### src/rtl/sd_decimator_prog_if.sv
// Sample-in / decimated-out handshake bundle for the sigma-delta decimator.
interface sd_decimator_prog_if #(
  parameter int IN_W  = 48,
  parameter int OUT_W = 32
) ();
  logic                    in_valid;
  logic signed [IN_W-1:0]  in_data;
  logic                    out_valid;
  logic                    out_ready;
  logic signed [OUT_W-1:0] out_data;
  logic                    out_sat;

  modport master (output in_valid, in_data, out_ready,
                  input  out_valid, out_data, out_sat);
  modport slave  (input  in_valid, in_data, out_ready,
                  output out_valid, out_data, out_sat);
endinterface

### src/rtl/sd_decimator_prog.sv
// Accumulate-and-dump decimator with programmable ratio/shift, round-half-up,
// saturation and a small output FIFO with sticky overrun reporting.
module sd_decimator_prog #(
  parameter int IN_W       = 48,
  parameter int ACC_W      = 64,
  parameter int OUT_W      = 32,
  parameter int RATIO_W    = 10,
  parameter int SHIFT_W    = 6,
  parameter int FIFO_DEPTH = 4
) (
  input  logic                 clk,
  input  logic                 reset_n,
  input  logic                 cfg_enable,
  input  logic [RATIO_W-1:0]   cfg_ratio,
  input  logic [SHIFT_W-1:0]   cfg_shift,
  sd_decimator_prog_if.slave   bus,
  output logic                 overrun,
  input  logic                 clr_overrun
);
  localparam int AW = $clog2(FIFO_DEPTH);
  localparam logic signed [ACC_W:0] MAX_W = {{(ACC_W-OUT_W+2){1'b0}}, {(OUT_W-1){1'b1}}};
  localparam logic signed [ACC_W:0] MIN_W = {{(ACC_W-OUT_W+2){1'b1}}, {(OUT_W-1){1'b0}}};

  typedef enum logic {IDLE, RUN} state_t;

  function automatic logic signed [ACC_W:0] round_shift(input logic signed [ACC_W-1:0] sum,
                                                        input logic [SHIFT_W-1:0] s);
    logic signed [ACC_W:0] wide;
    logic signed [ACC_W:0] half;
    wide = {sum[ACC_W-1], sum};
    half = (s == '0) ? '0 : ({{ACC_W{1'b0}}, 1'b1} << (s - SHIFT_W'(1)));
    return (wide + half) >>> s;
  endfunction

  // Returns {sat, data}.
  function automatic logic [OUT_W:0] saturate(input logic signed [ACC_W:0] r);
    if (r > MAX_W)      return {1'b1, 1'b0, {(OUT_W-1){1'b1}}};
    else if (r < MIN_W) return {1'b1, 1'b1, {(OUT_W-1){1'b0}}};
    else                return {1'b0, r[OUT_W-1:0]};
  endfunction

  state_t                    state;
  logic signed [ACC_W-1:0]   acc;
  logic signed [ACC_W-1:0]   sample_ext;
  logic signed [ACC_W-1:0]   sum_next;
  logic [RATIO_W-1:0]        count;
  logic [RATIO_W-1:0]        ratio_q;
  logic [RATIO_W-1:0]        eff_ratio;
  logic [SHIFT_W-1:0]        shift_q;
  logic                      dump;

  assign sample_ext = {{(ACC_W-IN_W){bus.in_data[IN_W-1]}}, bus.in_data};
  assign sum_next   = acc + sample_ext;
  assign eff_ratio  = (cfg_ratio == '0) ? RATIO_W'(1) : cfg_ratio;
  assign dump       = (state == RUN) && cfg_enable && bus.in_valid &&
                      (count == ratio_q - RATIO_W'(1));

  logic signed [ACC_W-1:0]   sum_p1;
  logic [SHIFT_W-1:0]        shift_p1;
  logic                      vld_p1;
  logic signed [OUT_W-1:0]   data_p2;
  logic                      sat_p2;
  logic                      vld_p2;

  // Accumulate stage: FSM, frame counter and config latch
  always_ff @(posedge clk or negedge reset_n) begin
    if (!reset_n) begin
      state   <= IDLE;
      acc     <= '0;
      count   <= '0;
      ratio_q <= RATIO_W'(1);
      shift_q <= '0;
      vld_p1  <= 1'b0;
      vld_p2  <= 1'b0;
    end else begin
      vld_p1 <= dump;
      vld_p2 <= vld_p1;
      case (state)
        IDLE: begin
          acc   <= '0;
          count <= '0;
          if (cfg_enable) begin
            state   <= RUN;
            ratio_q <= eff_ratio;
            shift_q <= cfg_shift;
          end
        end
        RUN: begin
          if (!cfg_enable) begin
            state <= IDLE;
            acc   <= '0;
            count <= '0;
          end else if (dump) begin
            acc     <= '0;
            count   <= '0;
            ratio_q <= eff_ratio;
            shift_q <= cfg_shift;
          end else if (bus.in_valid) begin
            acc   <= sum_next;
            count <= count + RATIO_W'(1);
          end
        end
        default: state <= IDLE;
      endcase
    end
  end

  // P1 holds the frame sum with the shift it was framed under; P2 holds the rounded result
  always_ff @(posedge clk) begin
    if (dump) begin
      sum_p1   <= sum_next;
      shift_p1 <= shift_q;
    end
    if (vld_p1) {sat_p2, data_p2} <= saturate(round_shift(sum_p1, shift_p1));
  end

  logic [OUT_W:0] mem [FIFO_DEPTH];
  logic [AW:0]    wr_ptr;
  logic [AW:0]    rd_ptr;
  logic [OUT_W:0] head;
  logic           empty;
  logic           full;
  logic           pop;
  logic           push;

  assign empty = (wr_ptr == rd_ptr);
  assign full  = (wr_ptr[AW] != rd_ptr[AW]) && (wr_ptr[AW-1:0] == rd_ptr[AW-1:0]);
  assign pop   = !empty && bus.out_ready;
  assign push  = vld_p2 && (!full || pop);
  assign head  = mem[rd_ptr[AW-1:0]];

  // FIFO stage: a push into a full FIFO only succeeds when the head leaves the same cycle
  always_ff @(posedge clk or negedge reset_n) begin
    if (!reset_n) begin
      wr_ptr  <= '0;
      rd_ptr  <= '0;
      overrun <= 1'b0;
    end else begin
      if (push) wr_ptr <= wr_ptr + 1'b1;
      if (pop)  rd_ptr <= rd_ptr + 1'b1;
      if (vld_p2 && !push) overrun <= 1'b1;
      else if (clr_overrun) overrun <= 1'b0;
    end
  end

  always_ff @(posedge clk) begin
    if (push) mem[wr_ptr[AW-1:0]] <= {sat_p2, data_p2};
  end

  assign bus.out_valid = !empty;
  assign bus.out_data  = empty ? '0 : head[OUT_W-1:0];
  assign bus.out_sat   = !empty && head[OUT_W];
endmodule
### src/flat_wrapper.sv
// flat-port wrapper written by rule: the top's interface ports become plain ports
module sd_decimator_prog_flat 
#(
  parameter int IN_W       = 48,
  parameter int ACC_W      = 64,
  parameter int OUT_W      = 32,
  parameter int RATIO_W    = 10,
  parameter int SHIFT_W    = 6,
  parameter int FIFO_DEPTH = 4
)
  (clk, reset_n, cfg_enable, cfg_ratio, cfg_shift, overrun, clr_overrun, bus_in_valid, bus_in_data, bus_out_ready, bus_out_valid, bus_out_data, bus_out_sat);
  sd_decimator_prog_if #(.IN_W(IN_W), .OUT_W(OUT_W)) bus_i ();
  input  logic clk;
  input  logic reset_n;
  input  logic cfg_enable;
  input  logic [RATIO_W-1:0] cfg_ratio;
  input  logic [SHIFT_W-1:0] cfg_shift;
  output logic overrun;
  input  logic clr_overrun;
  input wire logic [$bits(bus_i.in_valid)-1:0] bus_in_valid;
  input wire logic [$bits(bus_i.in_data)-1:0] bus_in_data;
  input wire logic [$bits(bus_i.out_ready)-1:0] bus_out_ready;
  output wire logic [$bits(bus_i.out_valid)-1:0] bus_out_valid;
  output wire logic [$bits(bus_i.out_data)-1:0] bus_out_data;
  output wire logic [$bits(bus_i.out_sat)-1:0] bus_out_sat;
  assign bus_i.in_valid = bus_in_valid;
  assign bus_i.in_data = bus_in_data;
  assign bus_i.out_ready = bus_out_ready;
  assign bus_out_valid = bus_i.out_valid;
  assign bus_out_data = bus_i.out_data;
  assign bus_out_sat = bus_i.out_sat;
  sd_decimator_prog #(.IN_W(IN_W), .ACC_W(ACC_W), .OUT_W(OUT_W), .RATIO_W(RATIO_W), .SHIFT_W(SHIFT_W), .FIFO_DEPTH(FIFO_DEPTH)) u_core (.clk(clk), .reset_n(reset_n), .cfg_enable(cfg_enable), .cfg_ratio(cfg_ratio), .cfg_shift(cfg_shift), .bus(bus_i), .overrun(overrun), .clr_overrun(clr_overrun));
endmodule
### config.mk
export PLATFORM = asap7
export DESIGN_NAME = sd_decimator_prog_flat
export DESIGN_NICKNAME = d
export VERILOG_FILES = /design/src/rtl/sd_decimator_prog_if.sv /design/src/rtl/sd_decimator_prog.sv /design/src/flat_wrapper.sv
export SDC_FILE = /design/constraint.sdc
export NUM_CORES = 1
export LEC_CHECK = 0
export ABC_AREA = 1
export BUFFER_PORTS_ARGS = -buffer_cell BUFx2_ASAP7_75t_R
export CORE_ASPECT_RATIO = 1.1
export CORE_MARGIN = 1.2
export CORE_UTILIZATION = 52
export CORNER = WC
export DETAILED_ROUTE_END_ITERATION = 6
export MAX_ROUTING_LAYER = M5
export PLACE_DENSITY = 0.69
export SYNTH_ARGS = -nofsm -noshare
export SYNTH_HDL_FRONTEND = slang
export SYNTH_SLANG_ARGS = --single-unit
### constraint.sdc
# times in ps, capacitances in fF
create_clock -name clk -period 1056 [get_ports clk]
set_clock_uncertainty 15 [all_clocks]
set_input_delay 211.2 -clock clk [delete_from_list [all_inputs] [get_ports clk]]
set_output_delay 211.2 -clock clk [all_outputs]
set_load 3 [all_outputs]
==> metrics, run 1 <==
status=finished with violations; violations in the final reports=setup timing; combinational power share=around 73%; min-delay worst type=reg -> reg; most frequent cells in the layout=949 x BUFx2, 612 x AOI21x1, 560 x INVx1; via-per-instance ratio=7.47; critical path buffer and inverter count=8; Max rail drop VDD=about 0.0019 V; M4 Usage GRT=approximately 1.6%; Hold-fix buffers, CTS=0; clock sinks=335; TritonCTS clock tree=built; DRC viols=0; CTS clk-pin slew, worst paths=25 ps; worst slew pin tran=~270 ps; Lkg Pwr=9.84 µW; slowest cell on the critical path=DFFHQNx3; fmax=between 700 and 800 MHz; adder-cell share of the synthesized area=less than 1%; Port-buffer cells=104; synth warn=1; max_cap viols=0; switch share=a little under half; Die Area=1250 µm²; first-pass GRT wire length=23400 µm; M3 Resource Use GR=about a third; gpl congestion=0.747; most common cell after layout, fill and taps aside=BUFx2; CTS Root Cell=BUFx8; clock share of power=between 10% and 20%; Setup crit start kind=flip-flop; Final Cycle Share=119%; main combinational cell family by area after synthesis=compound AO/OA/AOI/OAI gates; share of cells above drive strength 1=35.4%; Simple-Gate Fraction of Synth Area=30.3%; Crit Path Class=reg -> reg; XOR/XNOR Fraction of Synth Area=5.35%; data arrival time of the worst path=1347 ps; worst-skew pair later-pin latency=136 ps; Post-Synthesis Cells=4917; antenna viol nets, final=0; Cell Pwr Density=3110 nW/µm²; Final setup viols=32; vias in the first global route=41695; floorplan row count=~130; Antenna diodes=0; Filler cells=5752; worst hold slack=around 67 ps; most used cell, CP=AOI21x1; pin count of the biggest net entering global routing=67; GRT Total Usage=19.2%; drt total wl=15700 µm; DRT iter0 DRCs=783; Final HPWL DP=~13000 µm; Final Max Tran Viols=0; worst endpoint required time=1144 ps; internal power=1090 µW; Die Ht=37.0 µm; Die X=approximately 34 µm; Num CTS Buffers=21; Yosys reg bits=335; M2 Use GR=32.5%; Max Root-Sink Buffers=3; post-synthesis compound-gate area fraction=a little over a third; Synth Area per Inst=0.115 µm²; synthesized area=566 µm²; wire length per cell=2.49 µm; total number of H-tree levels=1; sequential-to-total area share from yosys stat=18.8%; Starting Density=between 50 and 60%; ys async rst share=29.9%; Setup crit end kind=flip-flop; via count=47163; Worst slew margin=16.2%; core area=around 1100 µm²; max incr delay on CP=121 ps; worst-path fanout max=8; Final TNS setup=-6094 ps; Yosys cell types=50; Psw=990 µW; synth-to-layout area growth=18.7%; Seq pwr share=16.0%; Final Hold Viols=0; io pins=105; Overflow after GRT=0; # nets final=6055; GRT busiest layer=M3; commonest register cell after synthesis=DFFHQNx1; Setup WS post-layout=-202 ps; crit-path leading delay family=compound AO/OA/AOI/OAI gates; 1st-pass router iterations=4; Tmin final=between 1000 and 1500 ps; RSZ-0062 raised after global routing=yes
==> Yosys cell counts, drive strengths merged (6+ instances only) <==
cell | instances | area share (%)
AND2 | 245 | 3.8
AND3 | 85 | 1.3
AND4 | 8 | 0.15
AO21 | 462 | 7.1
AO22 | 38 | 0.88
AO221 | 12 | 0.31
AO32 | 52 | 1.1
AOI21 | 612 | 13
AOI211 | 6 | 0.19
BUF | 285 | 4.3
DFFASRHQN | 100 | 6.7
DFFHQN | 235 | 12
INV | 610 | 4.8
NAND2 | 424 | 7.2
NAND3 | 166 | 5.6
NOR2 | 572 | 9.1
NOR3 | 85 | 2.5
OA21 | 117 | 2.1
OAI21 | 543 | 11
OAI22 | 17 | 0.44
OR3 | 15 | 0.23
OR4 | 8 | 0.14
XNOR2 | 85 | 2.4
XOR2 | 104 | 2.9
==> cell type report <==
type	count	area, µm²	area share (%)
Multi-Input combinational cell	3686	415	61.7
Sequential cell	335	107	15.8
Timing Repair Buffer	1229	101	15.0
Inverter	610	27.8	4.14
Tap cell	318	9.27	1.38
Clock buffer	30	7.52	1.12
Tie cell	100	4.37	0.650
Clock inverter	7	1.11	0.165
==> kinds of logic (layout without fill, tap and decap cells) <==
logic type	after synthesis	count (layout)
AOI/OAI and AO/OA	1872	1872
and+or+nand+nor	1618	1618
buffers and inverters	895	1876
DFF	335	335
xor gates and xnor gates	189	189
adders and majority gates	7	7
other	1	100
==> power groups by stage <==
stage	Combinational [µW]	Clock [µW]	Sequential (µW)
6_report	1530	229	334
3_5_place_dp	1460	0	342
4_1_cts	1490	231	334
5_1_grt	1580	240	336
3_3_place_gp	1450	0	342
2_1_floorplan	1090	0	337
==> flip-flops by register name, summed over array words and instances, names as in the netlist <==
register         cells
u_core.mem         132
u_core.acc          64
u_core.sum_p1       64
u_core.data_p2      32
u_core.count        10
u_core.ratio_q      10
u_core.shift_p1      6
u_core.shift_q       6
u_core.rd_ptr        3
u_core.wr_ptr        3
u_core.overrun       1
u_core.sat_p2        1
u_core.state         1
u_core.vld_p1        1
u_core.vld_p2        1
==> metrics by stage <==
| step | instance area, µm² | total power, µW | instances | setup slack [ps] | util, % |
|---|---|---|---|---|---|
| finish | 673 | 2090 | 6315 | -202 | 62.5 |
| global route | 673 | 2160 | 6315 | -226 | 62.5 |
| detailed placement | 646 | 1800 | 6173 | -213 | 60.0 |
| global placement | 646 | 1790 | 6173 | -200 | 60.0 |
| CTS | 665 | 2050 | 6266 | -166 | 61.8 |
| floorplan | 571 | 1430 | 5016 | -79.9 | - |
==> worst reg2reg max path: cells and delay by family (launching register included) <==
kind | cells | stage delay [ps]
flops | 1 | 121
compound gates | 17 | 574
buf+inv | 8 | 316
simple gates | 7 | 200
==> final timing paths <==
kind / cells past startpoint / slack (ps) / to / start
worst min-delay path: 1 / 67 / u_core.overrun / u_core.overrun
min in group asynchronous: 1 / 103 / u_core.count[2] / reset_n
max in group asynchronous: 2 / 722 / u_core.acc[53] / reset_n
worst max register to register: 32 / -202 / u_core.data_p2[9] / u_core.shift_p1[3]
worst min register to register: 1 / 67 / u_core.overrun / u_core.overrun
worst max-delay path: 32 / -202 / u_core.data_p2[9] / u_core.shift_p1[3]
==> metal layers <==
metal / up-vias / wire [µm]
M1: 18315 / -
M2: 26069 / 5410
M3: 2564 / 8520
M4: 215 / 1360
M5: 0 / 436
M6: 0 / 0
M7: - / 0
==> timing repair <==
action                                 4_1_cts  5_1_grt
setup endpoints to repair                   32       32
endpoints found under the hold margin        0        0
setup buffers                               55       49
gates resized for setup                     96       59
pin swaps                                  136      112
cloned                                       1        0
No activity file was read; power rests on OpenSTA's default activity.
==> inputs of run 2 (changes only) <==
--- a/config.mk
+++ b/config.mk
@@ -6,14 +6,14 @@
 export NUM_CORES = 1
 export LEC_CHECK = 0
 export ABC_AREA = 1
-export BUFFER_PORTS_ARGS = -buffer_cell BUFx2_ASAP7_75t_R
 export CORE_ASPECT_RATIO = 1.1
 export CORE_MARGIN = 1.2
 export CORE_UTILIZATION = 52
 export CORNER = WC
 export DETAILED_ROUTE_END_ITERATION = 6
+export DONT_BUFFER_PORTS = 1
 export MAX_ROUTING_LAYER = M5
-export PLACE_DENSITY = 0.69
+export PLACE_DENSITY = 0.68
 export SYNTH_ARGS = -nofsm -noshare
 export SYNTH_HDL_FRONTEND = slang
 export SYNTH_SLANG_ARGS = --single-unit
==> run 2 against run 1 <==
  * The flow still finishes with violations (setup timing)
  * Die area unchanged
  * Clock-buffer cell count fell by 4
  * Register-to-register slack better by 8 ps
  * Utilization is 0.61 points lower
  * Critical path depth up 3
  * Cell count decreased by 1.3%
  * First-iteration DRC count is 11% lower
  * Global-route usage rose by 0.065 points
  * Power down 1.9%
  * Highest routed layer unchanged
==> metrics, run 2 (same netlist as run 1, synthesis figures left out) <==
max_cap viols=0; post-route design area=approximately 670 µm²; routed wl M3=8400 µm; Setup crit start kind=flip-flop; Cell Pwr Density=3080 nW/µm²; share of cells above drive strength 1=between 30% and 40%; worst endpoint required time=1146 ps; Die Ht=37.0 µm; WL M2=5280 µm; Final Max Tran Viols=0; clock sinks=335; max incr delay on CP=121 ps; DRC viols=0; worst-skew pair later-pin latency=139 ps; slowest cell on the critical path=DFFHQNx3; R2R Setup Slk=-195 ps; Tmin final=1251 ps; Placed Instances=6092; Max Root-Sink Buffers=3; RSZ-0062 raised after global routing=yes; most used cell, CP=AOI21x1; Cell Area, Placed=640 µm²; worst-path fanout max=6; FF/Latch Area=107 µm²; fmax=800 MHz; max reg flops=roughly 130; Final HPWL DP=13200 µm; drt total wl=15700 µm; Die Area=1250 µm²; Antenna diodes=0; Num CTS Buffers=21; Starting Density=52.7%; floorplan row count=~130; Max rail drop VDD=0.00272 V; post-layout util=61.9%; Worst slew margin=about 18%; via count=approximately 46000; Filler cells=approximately 5900; # nets final=approximately 6000; min-delay worst type=in -> async; Setup WS post-layout=-195 ps; Die X=33.9 µm; data arrival time of the worst path=roughly 1300 ps; total number of H-tree levels=1; TritonCTS clock tree=built; Setup crit end kind=flip-flop; Final TNS setup=-6084 ps; pin count of the biggest net entering global routing=a little over 100; Port-buffer cells=0; status=finished with violations; Post-Layout Cell Count=just over 6000; via-per-instance ratio=between 7 and 8; Hold-fix buffers, CTS=0; most common cell after layout, fill and taps aside=BUFx2; Overflow after GRT=0; 1st-pass router iterations=4; gpl congestion=0.748; GRT Total Usage=about 19%; antenna viol nets, final=0; first-pass GRT wire length=23400 µm; multi-input logic area=415 µm²; CTS clk-pin slew, worst paths=approximately 24 ps; violations in the final reports=setup timing; M4 wire length=between 1000 and 1500 µm; core area=1080 µm²; io pins=105; Lkg Pwr=just under 10 µW; CTS Root Cell=BUFx8; Final Hold Viols=0; Crit Path Class=reg -> reg; synth-to-layout area growth=17.6%; total power draw=roughly 2000 µW; Final Cycle Share=118%; wire length per cell=2.52 µm; Final setup viols=32; most frequent cells in the layout=840 x BUFx2, 612 x AOI21x1, 556 x INVx1; DRT iter0 DRCs=approximately 700; worst slew pin tran=264 ps; vias in the first global route=41086
## run 2: cell types whose count changed in the layout (fill, tap and decap cells not counted), sizes merged
cell / previous run / this run
BUF: 1259 / 1171
INV: 615 / 619
## run 2: critical path: cells and delay by family (launching register included)
kind	cells	cell delay, ps
buf+inv	11	380
flops	1	121
simple gates	10	272
compound gates	14	418
## run 2: layout make-up
class                      count  share of cell area [%]
tie                          100                   0.657
multi-input combinational   3686                    62.3
sequential                   335                    16.0
inverter                     610                    4.18
timing repair buffer        1145                    14.3
clock buffer                  26                    1.03
tap                          318                    1.39
clock inverter                11                   0.221
## run 2: worst paths after layout
| path | end | cells after the start | start |
|---|---|---|---|
| worst max-delay path | u_core.data_p2[1] | 35 | u_core.shift_p1[2] |
| worst min-delay path | u_core.count[2] | 0 | reset_n |
| worst max register to register | u_core.data_p2[1] | 35 | u_core.shift_p1[2] |
| worst min register to register | u_core.overrun | 1 | u_core.overrun |
| max in group asynchronous | u_core.acc[47] | 0 | reset_n |
| min in group clk | u_core.state | 0 | cfg_enable |
## run 2: through the flow
step           setup WS [ps]  hold WS [ps]
6_report                -195          26.0
5_1_grt                 -230          18.9
3_5_place_dp            -211          67.3
4_1_cts                 -171          10.8
3_3_place_gp            -201          66.1
2_1_floorplan          -79.9          63.8
## run 2: where the power goes
| group | switching, µW | total, µW | internal [µW] |
|---|---|---|---|
| Clock | 110 | 221 | 111 |
| Combinational | 844 | 1490 | 641 |
| Sequential | 25.4 | 334 | 308 |
| Total | 980 | 2050 | 1060 |
## run 2: routing by layer
metal | share of wire, % | global-route usage, % | up-vias
M1 | - | - | 18150
M3 | 54 | 33.5 | 2400
M2 | 34 | 32.1 | 25388
M7 | 0 | - | -
M5 | 4.1 | 3.55 | 0
M6 | 0 | - | 0
M4 | 8.7 | 1.88 | 250
## run 2: what timing repair did
action                                  in CTS  in global routing
cloned                                       3                  1
setup buffers                               61                 37
gates resized for setup                    147                 35
hold endpoints to repair                     0                  0
pin swaps                                  189                 81
endpoints found under the setup margin      32                 32
==> inputs of run 3 (changes only) <==
--- a/config.mk
+++ b/config.mk
@@ -6,6 +6,7 @@
 export NUM_CORES = 1
 export LEC_CHECK = 0
 export ABC_AREA = 1
+export ABC_CLOCK_PERIOD_IN_PS = 1120
 export CORE_ASPECT_RATIO = 1.1
 export CORE_MARGIN = 1.2
 export CORE_UTILIZATION = 52
@@ -14,6 +15,7 @@
 export DONT_BUFFER_PORTS = 1
 export MAX_ROUTING_LAYER = M5
 export PLACE_DENSITY = 0.68
+export SETUP_SLACK_MARGIN = 15.0
 export SYNTH_ARGS = -nofsm -noshare
 export SYNTH_HDL_FRONTEND = slang
 export SYNTH_SLANG_ARGS = --single-unit
==> constraint.sdc (replaced) <==
# times in ps, capacitances in fF
create_clock -name clk -period 1120 [get_ports clk]
set_clock_uncertainty 15 [all_clocks]
set_input_delay 224 -clock clk [delete_from_list [all_inputs] [get_ports clk]]
set_output_delay 224 -clock clk [all_outputs]
set_load 3 [all_outputs]
==> run 3 against run 2 <==
  * The flow still finishes with violations (setup timing)
  * Register-to-register slack gained 41 ps
  * Sequential power shrank 5%
  * Sequential cell count is the same
  * Combinational power shrank 3%
  * Clock power grew 2%
  * Largest power group unchanged
==> metrics, run 3 (same netlist as run 1, synthesis figures left out) <==
critical path buffer and inverter count=6; Hold-fix buffers, CTS=0; post-route design area=slightly below 700 µm²; Starting Density=52.7%; pre-CTS WS=-149 ps; min-delay worst type=in -> async; Final Max Tran Viols=0; Num CTS Buffers=22; Max rail drop VDD=0.00169 V; CTS Root Cell=BUFx8; max incr delay on CP=129 ps; Setup crit start kind=flip-flop; most frequent cells in the layout=867 x BUFx2, 612 x AOI21x1, 557 x INVx1; core area=1080 µm²; pin count of the biggest net entering global routing=101; total number of H-tree levels=1; # nets final=6009; Antenna diodes=0; vias in the first global route=about 41000; Cell Area, Placed=about 640 µm²; TritonCTS clock tree=built; max_cap viols=0; violations in the final reports=setup timing; worst hold slack=31.2 ps; floorplan row count=roughly 130; clock sinks=335; Final Cycle Share=114%; Die Area=1250 µm²; Final setup viols=32; io pins=about 110; DRC viols=0; wire length per cell=2.53 µm; max reg flops=between 100 and 150; Die Ht=37.0 µm; Tmin final=1274 ps; first-pass GRT wire length=23200 µm; synth-to-layout area growth=18.8%; M4 Usage GRT=2.15%; Final Hold Viols=0; share of cells above drive strength 1=between 30% and 40%; gpl congestion=0.809; data arrival time of the worst path=between 1000 and 1500 ps; Final HPWL DP=approximately 13000 µm; RSZ-0062 raised after global routing=yes; GRT Total Usage=19.2%; M2 Use GR=31.7%; via-per-instance ratio=~7.4; worst endpoint required time=~1200 ps; Overflow after GRT=0; post-layout util=62.6%; worst-path fanout max=8; M3 Resource Use GR=32.9%; drt total wl=15900 µm; Die X=about 34 µm; Setup crit end kind=flip-flop; status=finished with violations; slowest cell on the critical path=DFFHQNx3; fmax=785 MHz; Setup WS post-layout=-154 ps; CTS clk-pin slew, worst paths=between 20 and 25 ps; worst slew pin tran=270 ps; worst-skew pair later-pin latency=roughly 140 ps; Max Root-Sink Buffers=3; Cell Pwr Density=slightly below 3000 nW/µm²; Filler cells=5848; Worst slew margin=15.7%; Crit Path Class=reg -> reg; 1st-pass router iterations=4; via count=46693; DRT iter0 DRCs=850; GRT busiest layer=M3; antenna viol nets, final=0; crit-path leading delay family=simple AND/OR/NAND/NOR gates; most common cell after layout, fill and taps aside=BUFx2; Lkg Pwr=9.91 µW; Port-buffer cells=0
[run 3: stage by stage]
| stage | setup TNS [ps] | total power [µW] | cells |
|---|---|---|---|
| 2_1_floorplan | -438 | 1350 | 5016 |
| 3_3_place_gp | -4265 | 1660 | 6075 |
| 3_5_place_dp | -4628 | 1670 | 6075 |
| 4_1_cts | -3690 | 1920 | 6180 |
| 5_1_grt | -5267 | 2040 | 6271 |
| 6_report | -4561 | 1980 | 6271 |
[run 3: final cells by class]
class	instances	area [µm²]	area share (%)
tap	318	9.27	1.38
sequential	335	107	15.8
timing repair buffer	1182	99.1	14.7
multi-input combinational	3686	416	61.9
tie	100	4.37	0.650
inverter	610	27.9	4.14
clock inverter	11	1.71	0.253
clock buffer	29	7.74	1.15
[run 3: worst paths after layout]
kind / from / to / slack, ps / cells after the start
worst max-delay path: u_core.shift_p1[1] / u_core.data_p2[25] / -154 / 30
worst min-delay path: reset_n / u_core.ratio_q[0] / 31 / 0
worst max register to register: u_core.shift_p1[1] / u_core.data_p2[25] / -154 / 30
worst min register to register: u_core.vld_p2 / u_core.overrun / 59 / 1
max in group asynchronous: reset_n / u_core.acc[36] / 997 / 0
min in group clk: cfg_enable / u_core.state / 43 / 0
[run 3: routing by layer]
metal,wire (µm),vias to the layer above
M7,0,-
M6,0,0
M5,767,0
M4,1440,286
M3,8410,2479
M2,5270,25706
M1,-,18222
[run 3: timing repair]
action                     4_1_cts  5_1_grt
gates cloned                     3        3
setup buffers                   62       88
setup endpoints to repair       32       32
gates resized for setup         84      138
pin swaps                      119      184
[run 3: report_power, final]
group	total [µW]	switching [µW]	internal [µW]
Combinational	1440	806	624
Clock	226	108	118
Sequential	317	25.1	291
Total	1980	939	1030
